### src/rtl/channel_scheduler.sv
// Round-robin grant scheduler for four channels with a per-grant burst limit.
// Drives the select/enable inputs of a downstream 2-to-4 decoder from registers.
module channel_scheduler #(
  parameter int BURST = 4
) (
  input  logic       clk,
  input  logic       rst_n,
  input  logic       arb_en,
  input  logic [3:0] req,
  output logic [1:0] sel,
  output logic       sel_en,
  output logic       gnt_new
);

  typedef enum logic {IDLE = 1'b0, GRANT = 1'b1} state_t;

  state_t     state_q, state_d;
  logic [1:0] sel_q, sel_d;
  logic [1:0] last_ch_q, last_ch_d;
  logic [7:0] cnt_q, cnt_d;
  logic       gnt_new_q, gnt_new_d;

  // Search starts one past base and ends on base itself, so base has lowest priority.
  function automatic logic [1:0] pick(input logic [1:0] base, input logic [3:0] r);
    logic [1:0] c;
    pick = base;
    for (int k = 4; k >= 1; k--) begin
      c = base + 2'(k);
      if (r[c]) pick = c;
    end
  endfunction

  always_comb begin
    state_d   = state_q;
    sel_d     = sel_q;
    last_ch_d = last_ch_q;
    cnt_d     = cnt_q;
    gnt_new_d = 1'b0;
    case (state_q)
      IDLE: begin
        if (arb_en && (req != 4'b0000)) begin
          state_d   = GRANT;
          sel_d     = pick(last_ch_q, req);
          cnt_d     = 8'd1;
          gnt_new_d = 1'b1;
        end
      end
      GRANT: begin
        if (req[sel_q] && arb_en && (cnt_q < 8'(BURST))) begin
          cnt_d = cnt_q + 8'd1;
        end else begin
          // Released channel becomes the lowest-priority candidate for the next grant.
          last_ch_d = sel_q;
          if (arb_en && (req != 4'b0000)) begin
            sel_d     = pick(sel_q, req);
            cnt_d     = 8'd1;
            gnt_new_d = 1'b1;
          end else begin
            state_d = IDLE;
            cnt_d   = 8'd0;
          end
        end
      end
      default: begin
        state_d = IDLE;
        cnt_d   = 8'd0;
      end
    endcase
  end

  always_ff @(posedge clk or negedge rst_n) begin
    if (!rst_n) begin
      state_q   <= IDLE;
      sel_q     <= 2'b00;
      last_ch_q <= 2'b11;
      cnt_q     <= 8'd0;
      gnt_new_q <= 1'b0;
    end else begin
      state_q   <= state_d;
      sel_q     <= sel_d;
      last_ch_q <= last_ch_d;
      cnt_q     <= cnt_d;
      gnt_new_q <= gnt_new_d;
    end
  end

  assign sel     = sel_q;
  assign sel_en  = (state_q == GRANT);
  assign gnt_new = gnt_new_q;

endmodule

### config.mk
export PLATFORM = asap7
export DESIGN_NAME = channel_scheduler
export DESIGN_NICKNAME = d
export VERILOG_FILES = /design/src/rtl/channel_scheduler.sv
export SDC_FILE = /design/constraint.sdc
export NUM_CORES = 1
export LEC_CHECK = 0
export BUFFER_PORTS_ARGS = -buffer_cell BUFx2_ASAP7_75t_R
export CORE_MARGIN = 1
export CORE_UTILIZATION = 40
export CORNER = BC
export CTS_CLUSTER_SIZE = 14
export DETAILED_ROUTE_END_ITERATION = 6
export HOLD_SLACK_MARGIN = 6.0
export SYNTH_ARGS = -nofsm -noshare
export SYNTH_HDL_FRONTEND = slang
export SYNTH_SLANG_ARGS = --single-unit
### constraint.sdc
# times in ps, capacitances in fF
create_clock -name clk -period 250 [get_ports clk]
set_clock_uncertainty 15 [all_clocks]
set_input_delay 25 -clock clk [delete_from_list [all_inputs] [get_ports clk]]
set_output_delay 25 -clock clk [all_outputs]
set_load 5 [all_outputs]
# After elaboration in Yosys (flattened, before gate mapping)
# Cells that the tools add are included.
# classes
order_cmp	8
bitwise	2
mux	33
eq_ne	4
add_sub_neg	7
n_reduce_logical	6
# op_table
op	n
$lt 2x3->1 const B	7
$mux 2	9
$mux 8	2
$pmux 8 s2	1
$bmux 1 s2	7
$mux 1	11
$add 2x2->2 const B	4
$add 8x1->8 const B	1
$lt 8x3->1 const B	1
$add 2x1->2 const B	2
$ne 2x2->1 const B	2
$ne 4x1->1 const B	1
$pmux 1 s2	2
$pmux 2 s2	1
$reduce_and 4->1	1
$reduce_bool 4->1	1
$logic_and 1x1->1	3
$ne 2x1->1 const B	1
$not 1->1	2
$reduce_and 2->1	1
# word_totals
inputBits	7
ff_bits	14

# Depth between registers and ports, before layout
# Gate-level depths: netlist of run 1.
# logic_depth
ltp_word	9
mapped_depth	8
depth_no_buf	6

# Worst setup path after synthesis of run 1
# Ideal clock, no wire load.
# synth_timing
path_kind	register -> register
from	register sel_q[0], in the netlist sel[0]
to	register sel_q[0], in the netlist sel[0]
n_path_buf	1
path_stages_with_launch	8
t_required_ps	229.3
slack_ps	46.4
setup_time_ps	5.7
arrival_ps	182.9
cell_sequence	DFFASRHQNx1 BUFx6f NAND2x1 OA211x2 OR4x1 AND2x4 OA21x2 AO32x1
# synth_between
elab_chain_len	8
elab_cells_between_ends	22
classes_between	3 x add/sub; 2 x eq/ne; 14 x mux; 3 x reduce/logical
# synth_lines
item	line_no	rtl
start: declaration	18	logic [1:0] sel_q, sel_d;
start signal: assignment	80	sel_q <= sel_d;
$add 2x2->2	28	c = base + 2'(k);
$bmux 1 s2	29	if (r[c]) pick = c;
$mux 1 (implied by the code)	29	
$mux 2 (2 in a row)	29	
$mux 2	54	if (arb_en && (req != 4'b0000)) begin
$mux 2	49	if (req[sel_q] && arb_en && (cnt_q < 8'(BURST))) begin
$pmux 2 s2	39	case (state_q)
# Several ways; a longest one is shown, not always the timed one. The select of a mux whose other input is x is not followed.
# A chain may end at the register's enable or synchronous reset.

# Final worst setup path of run 1
# Same ends and word-level chain as after synthesis.

==> reports/qor.json, run 1 <==
{
  "status": {
    "run_status": "finished, final reports clean"
  },
  "clock_tree": {
    "cts_sinks": 9,
    "cts-root-to-sink-buffers": 2,
    "cts_made_buffers": 3,
    "clock-root-buffer": "BUFx2",
    "clk-insertion-delay-late_ps": 28,
    "cts-resized-gates": 0,
    "clk_pin_slew_ps": 13,
    "post_cts.repair.setup_buffers": 0,
    "cts-hold-fix-buffers": 4,
    "ctsHtreeMaxLevel": 1,
    "tritoncts": "done"
  },
  "yosys": {
    "synth_adder_area_share_pct": 0,
    "synth_cells": 92,
    "yosys.area_share.simple_pct": 29.6,
    "synthTopCellsByCount": "INVx1 (11), DFFASRHQNx1 (9), OR3x1 (9)",
    "yosysWarningCount": 1,
    "postSynthAreaPerCell_um2": 0.125,
    "synth.top_cells.by_area": "DFFASRHQNx1 (30%), OR3x1 (6.9%), AO21x1 (6.1%)",
    "yosysTopAreaCell": "DFFASRHQNx1",
    "combinational_family_with_the_most_area_after_synthesis": "simple AND/OR/NAND/NOR gates",
    "asyncSetResetFlopFracSynth_pct": 100,
    "netlist-cell-type-count": 32,
    "synthDominantCellAreaShare_pct": 29.8,
    "synth-compound-area-share_pct": 27.5,
    "xor_and_xnor_fraction_of_the_mapped_netlist_area_pct": 1.40,
    "yosys_register_bits": 9,
    "post_synth_instance_area_um2": 11.5,
    "leading_register_cell_type_out_of_synthesis": "DFFASRHQNx1",
    "synth.most_common_cell": "INVx1",
    "synth-seq-area-share_pct": 29.8
  },
  "placement": {
    "placed_cells_incl_taps": 144,
    "place_congestion": 0.459,
    "place_hpwl_um": 175,
    "place.port_buffers": 10
  },
  "sta": {
    "final-max-slew-violation-count": 0,
    "timing_worst_slew_pin_value_ps": 72.0,
    "min_period_ps": 221,
    "timing.setup.tns_ps": 0,
    "fmax_mhz": 4520,
    "post_route_clock_period_utilization_pct": 88.5,
    "grt_setup_unrepaired": "no",
    "finalSetupViolCount": 0,
    "worst_slew_margin_pct": 77.5,
    "final_hold_viol_count": 0
  },
  "worst_setup_path": {
    "worst_path_max_delay_cell": "DFFASRHQNx1",
    "crit_type": "reg -> reg",
    "critPathLaunchType": "register",
    "timing.critical_path.required_ps": 251,
    "worst-endpoint-arrival_ps": 222,
    "timing.critical_path.buf_inv": 0,
    "worstPathCellList": "AND2x2, AOI211x1, OR4x1, AND2x4, OA21x2, AO32x1",
    "timing.critical_path.slowest_cell_delay_ps": 69,
    "worst-path-max-fanout": 11,
    "path_delay_family": "simple AND/OR/NAND/NOR gates",
    "worstSetupEndpointType": "register"
  },
  "global_route": {
    "globalRouteOverflowTotal": 0,
    "grt_start_max_net_pins": 12,
    "grt_pass1_vias": 885,
    "groute.usage.overall_pct": 5.58,
    "grt_first_pass_wirelength_um": 373
  },
  "die": {
    "initial_core_util_pct": 42.2,
    "fp-row-count": 19,
    "io-pin-count": 11,
    "die_w_um": 7.35,
    "die_height_um": 7.35,
    "coreArea_um2": 27.1,
    "design.die.area_um2": 54.1
  },
  "finish": {
    "fin_cells": 152,
    "area_growth_syn_to_layout_pct": 20.1,
    "nFillCells": 152,
    "layout-drive-gt1-share_pct": 35.1,
    "area_of_the_multi_input_gates_um2": 6.71,
    "antenna-diode-count": 0,
    "final_net_count": 122,
    "final-seq-area_um2": 3.41
  },
  "power_and_ir_drop": {
    "p_leak_nw": 6.83,
    "max-vdd-ir-drop_mv": 8.41,
    "pwr_density_mw_per_mm2": 25900,
    "total_power_mw": 0.356
  },
  "route": {
    "routed-via-count": 879,
    "drt-total-wl_um": 217,
    "drt_first_iter_violations": 17,
    "drt.antenna.violating_nets": 0,
    "routed_via_density": 5.78,
    "route.detailed.wl_per_inst_um": 1.43,
    "detail_route.drc_violations": 0,
    "detail_route.first_pass.iterations": 2
  },
  "job": {
    "cap_violations": 0
  },
  "worst_hold_path": {
    "holdCritPathClass": "in -> reg"
  }
}
[worst reg2reg max path: stages, from the launching register on]
cell and delay (ps):
DFFASRHQNx1 69, AND2x2 32, AOI211x1 16, OR4x1 23
AND2x4 19, OA21x2 18, AO32x1 18
[layout make-up]
cell class                      instances  share of cell area (%)
Sequential cell                         9                    24.8
Timing Repair Buffer                   16                    8.69
Tie cell                                9                    2.86
Clock buffer                            4                    2.12
Inverter                               13                    4.77
Multi-Input combinational cell         63                    48.7
Tap cell                               38                    8.05
[metrics by stage]
| stage | setup WS (ps) | hold slack, ps | instance area, um^2 | utilization, % |
|---|---|---|---|---|
| 2_1_floorplan | 46.4 | -15.8 | 11.8 | - |
| 3_3_place_gp | 33.7 | 14.9 | 13.2 | 48.5 |
| 3_5_place_dp | 30.7 | 14.9 | 13.2 | 48.5 |
| 4_1_cts | 29.5 | 8.81 | 13.8 | 50.7 |
| 5_1_grt | 24.2 | 8.40 | 13.8 | 50.7 |
| 6_report | 28.8 | 9.05 | 13.8 | 50.7 |
[routing by layer]
layer / up-vias / track usage, % / wire length, um
M1: 358 / - / -
M2: 471 / 12.0 / 83
M3: 39 / 11.3 / 111
M4: 11 / 2.09 / 13
M5: 0 / 1.73 / 9
M6: 0 / 0 / 0
M7: - / 0 / 0
[cell usage in the layout, fill, tap and decap left out, types with 2 or more instances in the layout]
master	Yosys	final
AND2x2	2	2
AND3x1	2	2
AO21x1	8	8
AO32x1	3	3
BUFx2	2	18
BUFx3	1	2
DFFASRHQNx1	9	9
INVx1	11	11
NAND2x1	8	8
NAND3x1	2	2
NOR2x1	3	3
OA211x2	3	3
OA21x2	5	5
OAI22x1	2	2
OR2x2	3	3
OR3x1	9	9
OR4x1	3	3
TIEHIx1	1	9
[state kept, by name, summed over array words and instances (netlist names)]
| register | count |
|---|---|
| sel_en | 1 |
| last_ch_q | 2 |
| gnt_new | 1 |
| cnt_q | 3 |
| sel | 2 |
[cells by family (layout without fill, tap and decap cells)]
| logic type | count (synthesis) | after routing |
|---|---|---|
| XOR/XNOR | 1 | 1 |
| AND/OR/NAND/NOR | 35 | 35 |
| other | 1 | 9 |
| flip-flops | 9 | 9 |
| buffers and inverters | 19 | 33 |
| AO/OA/AOI/OAI | 27 | 27 |
[power breakdown]
part / internal, mW / total (mW) / switching [mW]
registers: 0.0724 / 0.102 / 0.0300
logic: 0.106 / 0.214 / 0.108
clock network: 0.0212 / 0.0399 / 0.0188
[final timing paths]
check                           startpoint            to  slack [ps]  cells past startpoint
min in group asynchronous            rst_n       gnt_new          14                      4
worst max-delay path                sel[0]        sel[0]          29                      6
worst max register to register      sel[0]        sel[0]          29                      6
worst min register to register    cnt_q[2]      cnt_q[2]          36                      2
max in group asynchronous            rst_n  last_ch_q[0]         182                      4
worst min-delay path                arb_en        sel_en           9                      3
No activity file was read; power rests on OpenSTA's default activity.
==> inputs of run 2 (changes only) <==
--- a/config.mk
+++ b/config.mk
@@ -12,6 +12,7 @@
 export CTS_CLUSTER_SIZE = 14
 export DETAILED_ROUTE_END_ITERATION = 6
 export HOLD_SLACK_MARGIN = 6.0
+export PLACE_DENSITY_LB_ADDON = 0.12
 export SYNTH_ARGS = -nofsm -noshare
 export SYNTH_HDL_FRONTEND = slang
 export SYNTH_SLANG_ARGS = --single-unit
==> run 2 against run 1 <==
Effect of this change: worst hold slack worse by 0.45 ps; final area unchanged; final cell count is the same; largest cell class unchanged; largest power group unchanged.
==> reports/qor.json, run 2 (synthesized netlist as in run 1, its figures left out) <==
{
  "status": {
    "run_status": "finished, final reports clean"
  },
  "clock_tree": {
    "cts-root-to-sink-buffers": 2,
    "clk-insertion-delay-late_ps": 29,
    "cts-resized-gates": 0,
    "cts_made_buffers": 3,
    "post_cts.repair.setup_buffers": 0,
    "clock-root-buffer": "BUFx2",
    "cts_sinks": 9,
    "ctsHtreeMaxLevel": 1,
    "clk_pin_slew_ps": 13,
    "cts-hold-fix-buffers": 4,
    "tritoncts": "done"
  },
  "sta": {
    "fmax_mhz": 4560,
    "timing_worst_slew_pin_value_ps": 70.7,
    "post_route_clock_period_utilization_pct": 87.7,
    "worst_slew_margin_pct": 77.9,
    "finalSetupViolCount": 0,
    "timing.setup.tns_ps": 0,
    "final_hold_viol_count": 0,
    "final-max-slew-violation-count": 0,
    "grt_setup_unrepaired": "no",
    "min_period_ps": 219,
    "hold_ws_ps": 8.60
  },
  "worst_setup_path": {
    "end_of_the_worst_register_to_register_path": "sel[0]",
    "timing.critical_path.buf_inv": 0,
    "critical_path_cell_count": 6,
    "critical_path.endpoint": "sel[0]",
    "startpoint": "sel[0]",
    "worst-endpoint-arrival_ps": 221,
    "timing.critical_path.slowest_cell_delay_ps": 69,
    "crit_type": "reg -> reg",
    "worst-path-max-fanout": 11,
    "worstSetupEndpointType": "register",
    "worstPathCellList": "AND2x2, AOI211x1, OR4x1, AND2x4, OA21x2, AO32x1",
    "critPathLaunchType": "register",
    "path_delay_family": "simple AND/OR/NAND/NOR gates",
    "worst_path_max_delay_cell": "DFFASRHQNx1",
    "reg2reg_depth": 6,
    "timing.critical_path.required_ps": 252,
    "reg2reg_slack_ps": 31,
    "timing.rr.start": "sel[0]"
  },
  "route": {
    "routed-via-count": 911,
    "detail_route.drc_violations": 0,
    "detail_route.first_pass.iterations": 2,
    "drt_first_iter_violations": 15,
    "drt-total-wl_um": 219,
    "drt.antenna.violating_nets": 0,
    "routed-wl-m3_um": 113,
    "routed_via_density": 5.99,
    "routedLengthm2_um": 81,
    "route.detailed.wl_per_inst_um": 1.44,
    "m4WireLength_um": 18
  },
  "die": {
    "coreArea_um2": 27.1,
    "fp-row-count": 19,
    "initial_core_util_pct": 42.2,
    "die_w_um": 7.35,
    "io-pin-count": 11,
    "die_height_um": 7.35,
    "design.die.area_um2": 54.1
  },
  "placement": {
    "place_congestion": 0.458,
    "place_hpwl_um": 176,
    "place.port_buffers": 10
  },
  "power_and_ir_drop": {
    "pwr_density_mw_per_mm2": 25900,
    "total_power_mw": 0.357,
    "p_leak_nw": 6.83,
    "max-vdd-ir-drop_mv": 10.8
  },
  "global_route": {
    "grt_start_max_net_pins": 12,
    "globalRouteOverflowTotal": 0,
    "groute.usage.overall_pct": 5.55,
    "grt_first_pass_wirelength_um": 373,
    "grt_pass1_vias": 866
  },
  "finish": {
    "antenna-diode-count": 0,
    "largest_register_ffs": 3,
    "utilization_pct": 50.7,
    "layout-drive-gt1-share_pct": 35.1,
    "mostFrequentLayoutCell": "BUFx2",
    "layout.cells.most_common_list": "BUFx2 (18), INVx1 (11), OR3x1 (9), DFFASRHQNx1 (9), TIEHIx1 (9)",
    "nFillCells": 172,
    "area_growth_syn_to_layout_pct": 20.1,
    "regMostFlops": "cnt_q",
    "final_net_count": 122
  },
  "worst_hold_path": {
    "holdCritPathClass": "in -> reg"
  },
  "job": {
    "cap_violations": 0
  }
}
-- run 2: cell counts in the layout (fill, tap and decap cells not counted) --
No cell type changed its count.
-- run 2: final cells by class --
class / instances / area [um^2] / area share, %
flip-flops and latches: 9 / 3.41 / 24.8
clock buffers: 4 / 0.292 / 2.12
inverters: 13 / 0.656 / 4.77
repair buffers: 16 / 1.20 / 8.69
well taps: 38 / 1.11 / 8.05
tie cells: 9 / 0.394 / 2.86
multi-input cells: 63 / 6.71 / 48.7
-- run 2: per-layer routing --
metal / track usage, % / up-vias / part of all wire [%]
M1: - / 358 / -
M2: 12.2 / 505 / 37
M3: 11.3 / 38 / 52
M4: 2.50 / 10 / 8.2
M5: 1.07 / 0 / 2.7
M6: 0 / 0 / 0
M7: 0 / - / 0
-- run 2: how the worst min path moves through the flow --
stage | startpoint | to | slack (ps) | depth (start not counted)
finish | arb_en | sel_en | 9 | 3
global route | arb_en | sel_en | 8 | 3
CTS | arb_en | sel_en | 8 | 3
detailed placement | rst_n | cnt_q[0] | 15 | 1
global placement | rst_n | cnt_q[0] | 15 | 1
floorplan | rst_n | last_ch_q[0] | -16 | 0
-- run 2: report_power, final --
part,switching [mW],internal (mW)
clock network,0.0189,0.0211
logic,0.109,0.106
registers,0.0293,0.0724
total,0.157,0.199
-- run 2: worst register-to-register path, delay by kind of cell, from the launching register on --
family           cells  stage delay [ps]
AO/OA/AOI/OAI        3               51
flip-flops           1               69
AND/OR/NAND/NOR      3               72
-- run 2: per-stage QoR --
step / worst slack (ps) / area, um^2 / instances
4_1_cts: 31.2 / 13.8 / 152
3_3_place_gp: 33.5 / 13.2 / 144
2_1_floorplan: 46.4 / 11.8 / 100
6_report: 30.8 / 13.8 / 152
5_1_grt: 25.4 / 13.8 / 152
3_5_place_dp: 32.2 / 13.2 / 144
